$ cat src/rtl/mem_arbiter_if.sv
// Fetch/LSU/DRAM signal bundle seen by the memory arbiter.
// The arbiter attaches through the slave modport; the environment drives it through master.
interface mem_arbiter_if;
   logic        instr_req_ip;
   logic [31:0] instr_addr_ip;
   logic        instr_gnt_op;
   logic        instr_rvalid_op;
   logic [31:0] instr_rdata_op;

   logic        data_req_ip;
   logic        data_we_ip;
   logic [3:0]  data_be_ip;
   logic [31:0] data_addr_ip;
   logic [31:0] data_wdata_ip;
   logic        data_gnt_op;
   logic        data_rvalid_op;
   logic [31:0] data_rdata_op;

   logic        mem_req_op;
   logic        mem_we_op;
   logic [3:0]  mem_be_op;
   logic [31:0] mem_addr_op;
   logic [31:0] mem_wdata_op;
   logic        mem_gnt_ip;
   logic        mem_rvalid_ip;
   logic [31:0] mem_rdata_ip;

   logic        timeout_op;

   modport slave (
      input  instr_req_ip, instr_addr_ip,
      input  data_req_ip, data_we_ip, data_be_ip, data_addr_ip, data_wdata_ip,
      input  mem_gnt_ip, mem_rvalid_ip, mem_rdata_ip,
      output instr_gnt_op, instr_rvalid_op, instr_rdata_op,
      output data_gnt_op, data_rvalid_op, data_rdata_op,
      output mem_req_op, mem_we_op, mem_be_op, mem_addr_op, mem_wdata_op,
      output timeout_op
   );

   modport master (
      output instr_req_ip, instr_addr_ip,
      output data_req_ip, data_we_ip, data_be_ip, data_addr_ip, data_wdata_ip,
      output mem_gnt_ip, mem_rvalid_ip, mem_rdata_ip,
      input  instr_gnt_op, instr_rvalid_op, instr_rdata_op,
      input  data_gnt_op, data_rvalid_op, data_rdata_op,
      input  mem_req_op, mem_we_op, mem_be_op, mem_addr_op, mem_wdata_op,
      input  timeout_op
   );
endinterface

$ cat src/rtl/mem_arbiter.sv
// Single-outstanding DRAM port arbiter between Fetch and LSU: data priority with a
// fetch starvation guard, owner-routed responses and a response timeout.
module mem_arbiter #(
   parameter int MAX_DATA_STREAK = 4,
   parameter int TIMEOUT_CYCLES  = 64
) (
   input  logic          clock,
   input  logic          reset,
   mem_arbiter_if.slave  bus
);

   localparam int STREAK_W = $clog2(MAX_DATA_STREAK + 1);
   localparam int TMO_W    = $clog2(TIMEOUT_CYCLES + 1);
   localparam logic [STREAK_W-1:0] STREAK_MAX = STREAK_W'(MAX_DATA_STREAK);
   localparam logic [TMO_W-1:0]    TMO_LAST   = TMO_W'(TIMEOUT_CYCLES - 1);

   typedef enum logic [1:0] {
      IDLE,
      WAIT_GNT,
      WAIT_RESP
   } state_t;

   state_t state;
   state_t state_nxt;

   logic                owner_data;
   logic [STREAK_W-1:0] streak;
   logic [STREAK_W-1:0] streak_nxt;
   logic [TMO_W-1:0]    tmo_cnt;

   logic        mem_we;
   logic [3:0]  mem_be;
   logic [31:0] mem_addr;
   logic [31:0] mem_wdata;

   logic        instr_rvalid;
   logic        data_rvalid;
   logic [31:0] instr_rdata;
   logic [31:0] data_rdata;
   logic        timeout;

   logic        arb_go;
   logic        data_wins;
   logic        gnt_hit;
   logic        resp_hit;
   logic        tmo_hit;
   logic        rsp_pulse;
   logic [31:0] rsp_data;

   // The rvalid cycle belongs to the finished transaction, so arbitration waits one more cycle.
   assign rsp_pulse = instr_rvalid | data_rvalid;

   always_ff @(posedge clock) begin
      if (reset) begin
         state <= IDLE;
      end else begin
         state <= state_nxt;
      end
   end

   always_comb begin
      state_nxt  = state;
      streak_nxt = streak;
      arb_go     = 1'b0;
      data_wins  = 1'b0;
      gnt_hit    = 1'b0;
      resp_hit   = 1'b0;
      tmo_hit    = 1'b0;
      unique case (state)
         IDLE: begin
            if (!rsp_pulse && (bus.instr_req_ip || bus.data_req_ip)) begin
               arb_go    = 1'b1;
               data_wins = bus.data_req_ip &&
                           !(bus.instr_req_ip && (streak == STREAK_MAX));
               if (!bus.instr_req_ip || !data_wins) begin
                  streak_nxt = '0;
               end else if (streak != STREAK_MAX) begin
                  streak_nxt = streak + 1'b1;
               end
               state_nxt = WAIT_GNT;
            end
         end
         WAIT_GNT: begin
            if (bus.mem_gnt_ip) begin
               gnt_hit   = 1'b1;
               state_nxt = WAIT_RESP;
            end
         end
         WAIT_RESP: begin
            if (bus.mem_rvalid_ip) begin
               resp_hit  = 1'b1;
               state_nxt = IDLE;
            end else if (tmo_cnt == TMO_LAST) begin
               tmo_hit   = 1'b1;
               state_nxt = IDLE;
            end
         end
         default: begin
            state_nxt = IDLE;
         end
      endcase
   end

   // Stores and aborted transactions return zero data.
   assign rsp_data = (tmo_hit || (owner_data && mem_we)) ? 32'h0 : bus.mem_rdata_ip;

   always_ff @(posedge clock) begin
      if (reset) begin
         streak       <= '0;
         tmo_cnt      <= '0;
         owner_data   <= 1'b0;
         mem_we       <= 1'b0;
         mem_be       <= 4'h0;
         mem_addr     <= 32'h0;
         mem_wdata    <= 32'h0;
         instr_rvalid <= 1'b0;
         data_rvalid  <= 1'b0;
         instr_rdata  <= 32'h0;
         data_rdata   <= 32'h0;
         timeout      <= 1'b0;
      end else begin
         streak       <= streak_nxt;
         instr_rvalid <= (resp_hit || tmo_hit) && !owner_data;
         data_rvalid  <= (resp_hit || tmo_hit) && owner_data;
         timeout      <= tmo_hit;

         if (arb_go) begin
            owner_data <= data_wins;
            mem_we     <= data_wins && bus.data_we_ip;
            mem_be     <= data_wins ? bus.data_be_ip : 4'hF;
            mem_addr   <= data_wins ? bus.data_addr_ip : bus.instr_addr_ip;
            mem_wdata  <= data_wins ? bus.data_wdata_ip : 32'h0;
         end

         if (gnt_hit) begin
            tmo_cnt <= '0;
         end else if (state == WAIT_RESP) begin
            tmo_cnt <= tmo_cnt + 1'b1;
         end

         if (resp_hit || tmo_hit) begin
            if (owner_data) begin
               data_rdata <= rsp_data;
            end else begin
               instr_rdata <= rsp_data;
            end
         end
      end
   end

   // Grant is a combinational echo of the DRAM accept, routed to the owner only.
   assign bus.instr_gnt_op    = gnt_hit && !owner_data && !reset;
   assign bus.data_gnt_op     = gnt_hit && owner_data && !reset;
   assign bus.instr_rvalid_op = instr_rvalid;
   assign bus.instr_rdata_op  = instr_rdata;
   assign bus.data_rvalid_op  = data_rvalid;
   assign bus.data_rdata_op   = data_rdata;
   assign bus.mem_req_op      = (state == WAIT_GNT);
   assign bus.mem_we_op       = mem_we;
   assign bus.mem_be_op       = mem_be;
   assign bus.mem_addr_op     = mem_addr;
   assign bus.mem_wdata_op    = mem_wdata;
   assign bus.timeout_op      = timeout;

endmodule

$ cat src/flat_wrapper.sv
// flat-port wrapper written by rule: the top's interface ports become plain ports
module mem_arbiter_flat 
#(
   parameter int MAX_DATA_STREAK = 4,
   parameter int TIMEOUT_CYCLES  = 64
)
  (clock, reset, bus_instr_req_ip, bus_instr_addr_ip, bus_data_req_ip, bus_data_we_ip, bus_data_be_ip, bus_data_addr_ip, bus_data_wdata_ip, bus_mem_gnt_ip, bus_mem_rvalid_ip, bus_mem_rdata_ip, bus_instr_gnt_op, bus_instr_rvalid_op, bus_instr_rdata_op, bus_data_gnt_op, bus_data_rvalid_op, bus_data_rdata_op, bus_mem_req_op, bus_mem_we_op, bus_mem_be_op, bus_mem_addr_op, bus_mem_wdata_op, bus_timeout_op);
  mem_arbiter_if bus_i ();
  input  logic clock;
  input  logic reset;
  input wire logic [$bits(bus_i.instr_req_ip)-1:0] bus_instr_req_ip;
  input wire logic [$bits(bus_i.instr_addr_ip)-1:0] bus_instr_addr_ip;
  input wire logic [$bits(bus_i.data_req_ip)-1:0] bus_data_req_ip;
  input wire logic [$bits(bus_i.data_we_ip)-1:0] bus_data_we_ip;
  input wire logic [$bits(bus_i.data_be_ip)-1:0] bus_data_be_ip;
  input wire logic [$bits(bus_i.data_addr_ip)-1:0] bus_data_addr_ip;
  input wire logic [$bits(bus_i.data_wdata_ip)-1:0] bus_data_wdata_ip;
  input wire logic [$bits(bus_i.mem_gnt_ip)-1:0] bus_mem_gnt_ip;
  input wire logic [$bits(bus_i.mem_rvalid_ip)-1:0] bus_mem_rvalid_ip;
  input wire logic [$bits(bus_i.mem_rdata_ip)-1:0] bus_mem_rdata_ip;
  output wire logic [$bits(bus_i.instr_gnt_op)-1:0] bus_instr_gnt_op;
  output wire logic [$bits(bus_i.instr_rvalid_op)-1:0] bus_instr_rvalid_op;
  output wire logic [$bits(bus_i.instr_rdata_op)-1:0] bus_instr_rdata_op;
  output wire logic [$bits(bus_i.data_gnt_op)-1:0] bus_data_gnt_op;
  output wire logic [$bits(bus_i.data_rvalid_op)-1:0] bus_data_rvalid_op;
  output wire logic [$bits(bus_i.data_rdata_op)-1:0] bus_data_rdata_op;
  output wire logic [$bits(bus_i.mem_req_op)-1:0] bus_mem_req_op;
  output wire logic [$bits(bus_i.mem_we_op)-1:0] bus_mem_we_op;
  output wire logic [$bits(bus_i.mem_be_op)-1:0] bus_mem_be_op;
  output wire logic [$bits(bus_i.mem_addr_op)-1:0] bus_mem_addr_op;
  output wire logic [$bits(bus_i.mem_wdata_op)-1:0] bus_mem_wdata_op;
  output wire logic [$bits(bus_i.timeout_op)-1:0] bus_timeout_op;
  assign bus_i.instr_req_ip = bus_instr_req_ip;
  assign bus_i.instr_addr_ip = bus_instr_addr_ip;
  assign bus_i.data_req_ip = bus_data_req_ip;
  assign bus_i.data_we_ip = bus_data_we_ip;
  assign bus_i.data_be_ip = bus_data_be_ip;
  assign bus_i.data_addr_ip = bus_data_addr_ip;
  assign bus_i.data_wdata_ip = bus_data_wdata_ip;
  assign bus_i.mem_gnt_ip = bus_mem_gnt_ip;
  assign bus_i.mem_rvalid_ip = bus_mem_rvalid_ip;
  assign bus_i.mem_rdata_ip = bus_mem_rdata_ip;
  assign bus_instr_gnt_op = bus_i.instr_gnt_op;
  assign bus_instr_rvalid_op = bus_i.instr_rvalid_op;
  assign bus_instr_rdata_op = bus_i.instr_rdata_op;
  assign bus_data_gnt_op = bus_i.data_gnt_op;
  assign bus_data_rvalid_op = bus_i.data_rvalid_op;
  assign bus_data_rdata_op = bus_i.data_rdata_op;
  assign bus_mem_req_op = bus_i.mem_req_op;
  assign bus_mem_we_op = bus_i.mem_we_op;
  assign bus_mem_be_op = bus_i.mem_be_op;
  assign bus_mem_addr_op = bus_i.mem_addr_op;
  assign bus_mem_wdata_op = bus_i.mem_wdata_op;
  assign bus_timeout_op = bus_i.timeout_op;
  mem_arbiter #(.MAX_DATA_STREAK(MAX_DATA_STREAK), .TIMEOUT_CYCLES(TIMEOUT_CYCLES)) u_core (.clock(clock), .reset(reset), .bus(bus_i));
endmodule
$ cat config.mk
export PLATFORM = ihp-sg13g2
export DESIGN_NAME = mem_arbiter_flat
export DESIGN_NICKNAME = d
export VERILOG_FILES = /design/src/rtl/mem_arbiter_if.sv /design/src/rtl/mem_arbiter.sv /design/src/flat_wrapper.sv
export SDC_FILE = /design/constraint.sdc
export NUM_CORES = 1
export LEC_CHECK = 0
export BUFFER_PORTS_ARGS = -buffer_cell sg13g2_buf_2
export CAP_MARGIN = 20
export CORE_ASPECT_RATIO = 0.9
export CORE_UTILIZATION = 35
export CTS_CLUSTER_DIAMETER = 150
export DETAILED_ROUTE_END_ITERATION = 8
export HOLD_SLACK_MARGIN = 0.05
export PLACE_DENSITY_LB_ADDON = 0.25
export REMOVE_ABC_BUFFERS = 1
export SLEW_MARGIN = 20
export SYNTH_ARGS = -nofsm -noshare
export SYNTH_HDL_FRONTEND = slang
export SYNTH_SLANG_ARGS = --single-unit
$ cat constraint.sdc
create_clock -name clock -period 1 [get_ports clock]
set_input_delay 0.05 -clock clock [delete_from_list [all_inputs] [get_ports clock]]
set_output_delay 0.05 -clock clock [all_outputs]
set_load 0.01 [all_outputs]
==> summary.txt, run 1 <==
Finish
  • Fin nets: 1662
  • Synthesis-to-finish area growth: 83.1%
  • Final Util: 65.0%
  • Non-Filler Instances: 1532
  • Diode count: 0
  • Share of cells above drive strength 1: 42.8%

Critical path
  • CP Max Fanout: 3
  • Worst Reg2Reg Path Length in Cells: 9
  • Worst Setup EP: bus_instr_gnt_op
  • Reg2reg start: u_core.state[0]
  • Worst reg2reg setup slack: -0.15 ns
  • CP startpoint kind: flop
  • Type of the worst setup path: reg2out
  • Critical Path Source: u_core.state[0]
  • Critical path arrival: 1.11 ns
  • Capturing point of the worst reg2reg path: u_core.bus.instr_rdata_op[9]
  • CP required: 0.95 ns
  • Setup crit end kind: primary output

Placed design
  • GPL Wtd Cong: 0.536
  • Port Buf Inserts: 277
  • Hpwl dp: 27900 um
  • Placed cells: 1303

Floorplanning
  • Die height: 222 um
  • Floorplan Core Area: 0.0384 sq mm
  • Rows: 49
  • I/O pins: 278
  • Tap cell count: 0
  • DIE AREA: 0.0540 sq mm
  • Die X-Extent: 243 um
  • Starting Density: 35.5%

Global route
  • Grt ovf: 0
  • All-Layer GR Usage: 9.66%
  • Vias in the first global route: 8342
  • Largest net degree at the start of global routing: 17
  • First-pass GRT wire length: 60100 um
  • Antenna violations before repair: 0

STA
  • Layout Skew: 0.00549 ns
  • Final setup fails: 142
  • Max-fanout violation count: 1
  • F_max: 862 MHz
  • Part of the cycle the worst path needs: 116%
  • Final max-slew violation count: 0
  • Final hold violation count: 0
  • Tmin final: 1.16 ns
  • Slew at the pin with the worst max-slew slack: 0.256 ns
  • Slew headroom: 89.8%
  • Final worst slack: -0.160 ns
  • RSZ-0062 raised after global routing: true

Clock network
  • Clock Latency Late Sink: 0.37 ns
  • TritonCTS buffer count: 49
  • Sink Count: 149
  • Clock root buffer: buf_8
  • Clk slew on worst S/H paths: 0.03 ns
  • H-Tree Depth: 5
  • CTS tree: done
  • Clock buffer depth: 3

Logic synthesis
  • Flops & latches, synth: 149
  • Top cells by area, synth: dfrbpq_1 54%, a21o_1 9.1%, inv_1 4.0%
  • Synthesis warning total: 1
  • Post-synth top cells: 149 x dfrbpq_1, 100 x inv_1, 98 x a21o_1
  • Syn_area_per_cell: 17.2 sq um
  • Synth top area share: 53.5%
  • Synth Flop Type: dfrbpq_1
  • Yosys cell types: 34
  • Netlist Area Pre-Place: 0.0136 sq mm
  • Mapped Cells: 792
  • Area leader, netlist: dfrbpq_1
  • Sequential element share of the synthesized area: 53.5%
  • Most common cell in the synthesized netlist: dfrbpq_1

Detailed routing
  • Post-route ant nets: 0
  • Wire length on Metal2: 23500 um
  • Iteration-0 DRC count of the detailed router: 394
  • Via density per instance: 5.15
  • Remaining DRCs: 0
  • Metal3 wire length: 15200 um
  • WL/cell: 26.4 um
  • Metal4 wire length: 1730 um
  • Via count: 7893
  • Total Wirelength: 40500 um
  • Pre-Repair DR Iteration Count: 4

Run status
  • Failing checks: max-fanout violations, negative setup slack
  • Status: finished with violations

Power
  • P_leak: 1110 nW
  • Total power: 18.1 mW
  • Peak supply drop: 20.7 mV
  • PwrDens: 726 mW/mm^2

Flow run
  • Max Cap Viol: 0

Hold path
  • Hold Crit Class: in2reg
==> layer usage <==
layer / part of all wire [%] / track usage (%) / vias to the layer above
Metal1: - / - / 4136
Metal2: 58 / 26.2 / 3561
Metal3: 38 / 13.3 / 194
Metal4: 4.3 / 0.595 / 2
Metal5: 0.062 / 0 / -
==> kinds of logic (layout without fill, tap and decap cells) <==
group	after synthesis	count (layout)	synth area share, %
AO/OA/AOI/OAI	204	204	18.7
XOR/XNOR	7	7	0.745
buffers and inverters	173	765	9.66
flip-flops	149	149	53.5
multiplexers	1	1	0.133
other	1	149	0.0532
AND/OR/NAND/NOR	257	257	17.2
==> through the flow <==
| stage | area (sq um) | hold slack (ns) | setup WS (ns) | TNS (ns) |
|---|---|---|---|---|
| 2_1_floorplan | 13900 | 0.0999 | -1.44 | -178.84 |
| 3_3_place_gp | 18500 | 0.227 | -0.0934 | -6.79 |
| 3_5_place_dp | 18500 | 0.229 | -0.182 | -12.62 |
| 4_1_cts | 24600 | 0.104 | -0.170 | -14.81 |
| 5_1_grt | 25000 | 0.0939 | -0.254 | -25.04 |
| 6_report | 25000 | 0.0840 | -0.160 | -13.51 |
==> placed cells by master (no fill, tap or decap), types with 39 or more instances in the layout <==
master,synthesis,routed
dfrbpq_1,149,146
a21o_1,98,98
buf_1,22,72
a21oi_2,30,46
nand2_2,30,53
dlygate4sd3_1,0,138
buf_16,0,58
buf_2,37,303
buf_8,9,75
inv_1,100,110
nor4_2,2,39
tiehi,1,149
==> state kept, by name (all words and copies together), names as in the netlist <==
name / cells
u_core.bus.instr_rdata_op: 32
u_core.state: 2
u_core.bus.data_rvalid_op: 1
u_core.bus.mem_wdata_op: 32
u_core.bus.instr_rvalid_op: 1
u_core.bus.mem_be_op: 4
u_core.bus.mem_addr_op: 32
u_core.bus.data_rdata_op: 32
u_core.tmo_cnt: 7
u_core.bus.timeout_op: 1
u_core.streak: 3
u_core.owner_data: 1
u_core.bus.mem_we_op: 1
==> timing repair <==
item	CTS	global route
pin swaps	192	67
endpoints found under the setup margin	142	151
setup buffers	31	7
resized for setup	218	60
hold buffers	138	0
endpoints found under the hold margin	139	0
==> layout make-up <==
cell class	instances	area, sq um
fill	1766	13400
timing repair buffer	604	8520
sequential	149	7300
multi-input combinational	469	5930
clock buffer	49	1500
tie	149	1080
inverter	101	557
clock inverter	11	59.9
==> power by group <==
part	internal (mW)	switching, mW
Clock	4.77	2.17
Sequential	8.42	0.105
Combinational	1.55	1.10
Total	14.7	3.37
==> critical path, cell delays in order, from the launching register on <==
cell	delay, ns
dfrbpq_2	0.19
buf_2	0.08
buf_2	0.07
nor2b_2	0.11
nand2_2	0.09
nor3_2	0.10
buf_2	0.10
==> worst min path at each step <==
stage | start | endpoint | slack (ns) | cells past startpoint
6_report | reset | u_core.tmo_cnt[6] | 0.08 | 4
4_1_cts | reset | u_core.tmo_cnt[6] | 0.10 | 4
3_5_place_dp | bus_mem_rdata_ip[13] | u_core.bus.data_rdata_op[13] | 0.23 | 3
2_1_floorplan | reset | u_core.bus.data_rdata_op[10] | 0.1 | 1
3_3_place_gp | bus_mem_rdata_ip[18] | u_core.bus.data_rdata_op[18] | 0.23 | 3
5_1_grt | reset | u_core.tmo_cnt[6] | 0.09 | 4
Power figures use the tool's default switching activity.
==> run 2, diff against run 1 <==
--- a/config.mk
+++ b/config.mk
@@ -5,9 +5,9 @@
 export SDC_FILE = /design/constraint.sdc
 export NUM_CORES = 1
 export LEC_CHECK = 0
+export ABC_AREA = 1
 export BUFFER_PORTS_ARGS = -buffer_cell sg13g2_buf_2
 export CAP_MARGIN = 20
-export CORE_ASPECT_RATIO = 0.9
 export CORE_UTILIZATION = 35
 export CTS_CLUSTER_DIAMETER = 150
 export DETAILED_ROUTE_END_ITERATION = 8
==> summary.txt, run 2 <==
Run status
  • Status: finished with violations
  • Failing checks: max-fanout violations, negative setup slack

Critical path
  • Worst reg2reg setup slack: -0.18 ns
  • Critical Path Source: u_core.state[0]
  • CP Max Fanout: 3
  • Reg2reg start: u_core.state[0]
  • Capturing point of the worst reg2reg path: u_core.state[1]
  • Worst Reg2Reg Path Length in Cells: 12
  • Type of the worst setup path: reg2reg
  • Setup crit end kind: flop
  • Critical path arrival: 1.43 ns
  • CP startpoint kind: flop
  • CP required: 1.25 ns
  • Worst Setup EP: u_core.state[1]

Logic synthesis
  • Synth top area share: 55.3%
  • Netlist Area Pre-Place: 0.0132 sq mm
  • Yosys cell types: 28
  • Flops & latches, synth: 149
  • Post-synth top cells: 226 x nand2_1, 149 x dfrbpq_1, 82 x nor2b_1
  • Syn_area_per_cell: 15.5 sq um
  • Sequential element share of the synthesized area: 55.3%
  • Area leader, netlist: dfrbpq_1
  • Synthesis warning total: 1
  • Mapped Cells: 853
  • Synth Flop Type: dfrbpq_1
  • Top cells by area, synth: dfrbpq_1 55%, nand2_1 12%, nor2b_1 5.6%
  • Most common cell in the synthesized netlist: nand2_1

STA
  • Slew headroom: 91.3%
  • Final hold violation count: 0
  • F_max: 848 MHz
  • Final worst slack: -0.180 ns
  • Max-fanout violation count: 1
  • Part of the cycle the worst path needs: 118%
  • RSZ-0062 raised after global routing: true
  • Final max-slew violation count: 0
  • Tmin final: 1.18 ns
  • Min Hold Slack: 0.0703 ns
  • Final setup fails: 139
  • Layout Skew: 0.00552 ns
  • Slew at the pin with the worst max-slew slack: 0.219 ns

Finish
  • Synthesis-to-finish area growth: 79.1%
  • Commonest non-fill, non-tap cells in the layout: 299 x buf_2, 149 x tiehi, 142 x dfrbpq_1, 139 x nand2_2, 139 x dlygate4sd3_1
  • Non-Filler Instances: 1588
  • Design Area, Final: 0.0236 sq mm
  • Filler Cell Count: 1692
  • Share of cells above drive strength 1: 38.6%
  • Fin nets: 1718
  • Most common cell after layout, fill and taps aside: buf_2
  • Diode count: 0

Flow run
  • Max Cap Viol: 0

Floorplanning
  • DIE AREA: 0.0525 sq mm
  • Starting Density: 36.1%
  • I/O pins: 278
  • Die X-Extent: 229 um
  • Rows: 50
  • Floorplan Core Area: 0.0366 sq mm
  • Die height: 229 um
  • Tap cell count: 0

Clock network
  • Clock root buffer: buf_8
  • Sink Count: 149
  • TritonCTS buffer count: 49
  • Clk slew on worst S/H paths: 0.03 ns
  • Clock Latency Late Sink: 0.37 ns
  • Clock buffer depth: 3
  • H-Tree Depth: 5
  • CTS tree: done

Global route
  • Grt ovf: 0
  • Vias in the first global route: 8311
  • First-pass GRT wire length: 58600 um
  • Antenna violations before repair: 0
  • All-Layer GR Usage: 9.77%
  • Largest net degree at the start of global routing: 17

Detailed routing
  • Via count: 7808
  • Metal4 wire length: 906 um
  • Metal3 wire length: 18300 um
  • WL/cell: 24.6 um
  • Remaining DRCs: 0
  • Pre-Repair DR Iteration Count: 4
  • Via density per instance: 4.92
  • Iteration-0 DRC count of the detailed router: 385
  • Total Wirelength: 39100 um
  • Wire length on Metal2: 20000 um
  • Post-route ant nets: 0

Power
  • P_leak: 1070 nW
  • Switching pwr: 3.24 mW
  • Clk pwr share: 38.6%
  • Sw frac: 18.1%
  • PwrDens: 754 mW/mm^2
  • Peak supply drop: 11.4 mV
  • Power share of the combinational group: 13.2%
  • Internal power: 14.6 mW
  • Flop pwr share: 48.2%

Placed design
  • Port Buf Inserts: 277
  • GPL Wtd Cong: 0.612
  • Placed cells: 1347
  • Post-DP Area: 0.0176 sq mm
  • Hpwl dp: 26600 um

Hold path
  • Hold Crit Class: in2reg
==> run 2: what timing repair did <==
action | in CTS | in global routing
pin swaps | 22 | 19
endpoints found under the hold margin | 145 | 9
hold buffers | 138 | 2
endpoints found under the setup margin | 140 | 147
setup buffers | 30 | 20
gates resized for setup | 166 | 118
gates cloned | 0 | 0
==> run 2: cell type report <==
| class | instances | area, sq um | share of cell area, % |
|---|---|---|---|
| repair buffers | 588 | 7840 | 33.2 |
| tie cells | 149 | 1080 | 4.57 |
| clock inverters | 11 | 59.9 | 0.253 |
| inverters | 78 | 468 | 1.98 |
| clock buffers | 49 | 1500 | 6.36 |
| flip-flops and latches | 149 | 7310 | 30.9 |
| multi-input cells | 564 | 5370 | 22.7 |
==> run 2: power by group through the flow <==
stage,clock network (mW),logic (mW),registers (mW)
2_1_floorplan,0,0.533,8.68
3_3_place_gp,0,1.43,8.64
3_5_place_dp,0,1.44,8.65
4_1_cts,6.99,2.13,8.59
5_1_grt,7.29,2.52,8.61
6_report,6.88,2.36,8.59
==> run 2: worst max-delay path, stage by stage, from the launching register on <==
cell      delay [ns]
dfrbpq_2        0.19
inv_4           0.03
buf_8           0.07
nor2_2          0.06
nand3_1         0.13
buf_1           0.10
buf_1           0.07
buf_1           0.08
buf_1           0.08
buf_1           0.08
buf_1           0.07
buf_1           0.07
nand2_1         0.03
==> run 2: cells by family (layout without fill, tap and decap cells) <==
group / Yosys count / in the layout / share of synthesized area, %
other: 1 / 149 / 0.0550
buffers and inverters: 139 / 726 / 8.94
flip-flops: 149 / 149 / 55.3
XOR/XNOR: 1 / 1 / 0.110
AND/OR/NAND/NOR: 419 / 419 / 25.1
AO/OA/AOI/OAI: 144 / 144 / 10.5
==> run 2: per-stage QoR <==
stage,power (mW),setup TNS (ns),setup WS [ns],util [%]
floorplan,9.22,-107.68,-1.13,-
global placement,10.1,-6.13,-0.0893,48.2
detailed placement,10.1,-9.75,-0.117,48.2
global route,18.4,-21.53,-0.238,64.7
finish,17.8,-9.36,-0.180,64.7
CTS,17.7,-9.46,-0.146,62.7
==> run 2: per-layer routing <==
| metal | share of wire, % | track usage (%) | vias to the layer above |
|---|---|---|---|
| Metal3 | 47 | 16.5 | 177 |
| Metal4 | 2.3 | 0.133 | 0 |
| Metal2 | 51 | 23.0 | 3487 |
| Metal5 | 0 | 0 | - |
| Metal1 | - | - | 4144 |
==> run 2: worst min-delay path by stage <==
stage / cells past startpoint / to / slack (ns) / start
2_1_floorplan: 1 / u_core.state[0] / 0.10 / reset
3_3_place_gp: 3 / u_core.bus.mem_be_op[2] / 0.22 / bus_data_be_ip[2]
3_5_place_dp: 3 / u_core.bus.mem_be_op[1] / 0.22 / bus_data_be_ip[1]
4_1_cts: 3 / u_core.bus.timeout_op / 0.20 / bus_mem_rvalid_ip
5_1_grt: 5 / u_core.streak[1] / 0.08 / reset
6_report: 6 / u_core.bus.data_rdata_op[28] / 0.07 / reset
==> run 3, diff against run 2 <==
--- a/config.mk
+++ b/config.mk
@@ -8,7 +8,9 @@
 export ABC_AREA = 1
 export BUFFER_PORTS_ARGS = -buffer_cell sg13g2_buf_2
 export CAP_MARGIN = 20
-export CORE_UTILIZATION = 35
+export CELL_PAD_IN_SITES_DETAIL_PLACEMENT = 1
+export CELL_PAD_IN_SITES_GLOBAL_PLACEMENT = 2
+export CORE_UTILIZATION = 29
 export CTS_CLUSTER_DIAMETER = 150
 export DETAILED_ROUTE_END_ITERATION = 8
 export HOLD_SLACK_MARGIN = 0.05
==> constraint.sdc (replaced) <==
create_clock -name clock -period 1 [get_ports clock]
set_input_delay 0.05 -clock clock [delete_from_list [all_inputs] [get_ports clock]]
set_output_delay 0.05 -clock clock [all_outputs]
set_load 0.005 [all_outputs]
==> summary.txt, run 3 (synthesis results as in run 2) <==
Detailed routing
  • Pre-Repair DR Iteration Count: 4
  • Iteration-0 DRC count of the detailed router: 256
  • WL/cell: 26.2 um
  • Metal3 wire length: 19100 um
  • Metal4 wire length: 458 um
  • Remaining DRCs: 0
  • Via density per instance: 4.73
  • Wire length on Metal2: 22100 um
  • Via count: 7525
  • Total Wirelength: 41600 um
  • Post-route ant nets: 0

Floorplanning
  • I/O pins: 278
  • Tap cell count: 0
  • Rows: 56
  • DIE AREA: 0.0617 sq mm
  • Die X-Extent: 248 um
  • Starting Density: 29.3%
  • Die height: 248 um
  • Floorplan Core Area: 0.0450 sq mm

STA
  • Part of the cycle the worst path needs: 112%
  • Tmin final: 1.12 ns
  • Final setup fails: 136
  • Final max-slew violation count: 0
  • F_max: 895 MHz
  • Slew at the pin with the worst max-slew slack: 0.249 ns
  • Slew headroom: 90.1%
  • Final worst slack: -0.117 ns
  • Layout Skew: 0.00609 ns
  • Final hold violation count: 0
  • RSZ-0062 raised after global routing: true
  • Max-fanout violation count: 1

Power
  • Switching pwr: 3.24 mW
  • Internal power: 14.5 mW
  • PwrDens: 764 mW/mm^2
  • Total power: 17.8 mW
  • P_leak: 1430 nW
  • Flop pwr share: 48.3%
  • Power share of the combinational group: 12.4%
  • Peak supply drop: 17.1 mV
  • Clk pwr share: 39.3%
  • Sw frac: 18.3%

Critical path
  • Worst Reg2Reg Path Length in Cells: 11
  • Critical Path Stages: 11
  • Max stage delay on crit path: 0.19 ns
  • Type of the worst setup path: reg2reg
  • CP required: 1.24 ns
  • CP startpoint kind: flop
  • Critical path's top delay family: simple AND/OR/NAND/NOR gates
  • CP Buf/Inv Count: 3
  • Most common cell on crit path: nand2_2
  • Critical path arrival: 1.36 ns
  • Setup crit end kind: flop
  • CP Max Fanout: 8
  • Crit path cell chain: inv_2 -> nand2_2 -> nor2_2 -> nand2_2 -> nand2_2 -> nand3_1 -> buf_2 -> buf_8 -> nand2_2 -> nand2_2 -> nor2b_1
  • Slowest CP cell: dfrbpq_2

Finish
  • Commonest non-fill, non-tap cells in the layout: 305 x buf_2, 149 x tiehi, 142 x dlygate4sd3_1, 141 x dfrbpq_1, 133 x nand2_1
  • Diode count: 0
  • Filler Cell Count: 3060
  • Share of cells above drive strength 1: 35.0%
  • Synthesis-to-finish area growth: 76.2%
  • Most common cell after layout, fill and taps aside: buf_2
  • Fin nets: 1720

Global route
  • Antenna violations before repair: 0
  • All-Layer GR Usage: 8.92%
  • First-pass GRT wire length: 62200 um
  • Grt ovf: 0
  • Largest net degree at the start of global routing: 17
  • Vias in the first global route: 8575

Placed design
  • Port Buf Inserts: 277
  • GPL Wtd Cong: 0.587
  • Dpl ws: -0.166 ns
  • Hpwl dp: 30000 um

Clock network
  • Clock root buffer: buf_8
  • Clock Latency Late Sink: 0.37 ns
  • Clk slew on worst S/H paths: 0.03 ns
  • TritonCTS buffer count: 49
  • Sink Count: 149
  • CTS tree: done
  • H-Tree Depth: 5
  • Clock buffer depth: 3

Run status
  • Status: finished with violations
  • Failing checks: max-fanout violations, negative setup slack

Hold path
  • Hold Crit Class: in2reg
  • Hold depth: 6

Flow run
  • Max Cap Viol: 0
## run 3: timing repair
item                       CTS  global route
setup buffers               22            15
hold endpoints to repair   144             0
hold buffers               142             0
gates resized for setup     58           138
pin swaps                   17            24
setup endpoints to repair  137           146
## run 3: worst reg2reg max path, stage delays in order (launching register included)
cell and delay (ns):
dfrbpq_2 0.19, inv_2 0.04, nand2_2 0.04, nor2_2 0.09, nand2_2 0.08, nand2_2 0.04
nand3_1 0.14, buf_2 0.15, buf_8 0.09, nand2_2 0.04, nand2_2 0.04, nor2b_1 0.06
## run 3: per-stage QoR
stage | hold slack [ns] | TNS (ns) | area (sq um) | utilization (%) | instances
after floorplan | 0.103 | -106.28 | 13500 | - | 940
after global placement | 0.217 | -10.52 | 17800 | 39.6 | 1357
after detailed placement | 0.227 | -11.16 | 17800 | 39.6 | 1357
after CTS | 0.0837 | -9.93 | 22400 | 49.7 | 1580
after global routing | 0.108 | -21.19 | 23300 | 51.7 | 1590
final | 0.102 | -9.20 | 23300 | 51.7 | 1590
## run 3: layout make-up
class	count	area (sq um)	area share [%]
Tie cell	149	1080	4.65
Sequential cell	149	7310	31.5
Clock inverter	11	59.9	0.257
Inverter	78	452	1.94
Clock buffer	49	1500	6.47
Timing Repair Buffer	590	7700	33.1
Multi-Input combinational cell	564	5140	22.1
## run 3: power by group through the flow
stage / registers, mW / clock network [mW] / logic (mW)
finish: 8.58 / 6.98 / 2.21
global route: 8.60 / 7.42 / 2.39
CTS: 8.58 / 7.11 / 2.03
detailed placement: 8.65 / 0 / 1.45
global placement: 8.64 / 0 / 1.45
floorplan: 8.63 / 0 / 0.532
## run 3: final timing paths
kind / startpoint / endpoint / slack [ns]
setup / recovery: u_core.tmo_cnt[6] / u_core.bus.data_rdata_op[18] / -0.12
hold / removal: reset / u_core.bus.instr_rdata_op[22] / 0.10
setup reg to reg: u_core.tmo_cnt[6] / u_core.bus.data_rdata_op[18] / -0.12
hold reg to reg: u_core.streak[2] / u_core.streak[2] / 0.32
## run 3: per-layer routing
layer   track usage, %  vias to the layer above  share of wire (%)
Metal1               -                     4150                  -
Metal2            21.1                     3325                 53
Metal3            14.9                       50                 46
Metal4           0.226                        0                1.1
Metal5               0                        -                  0
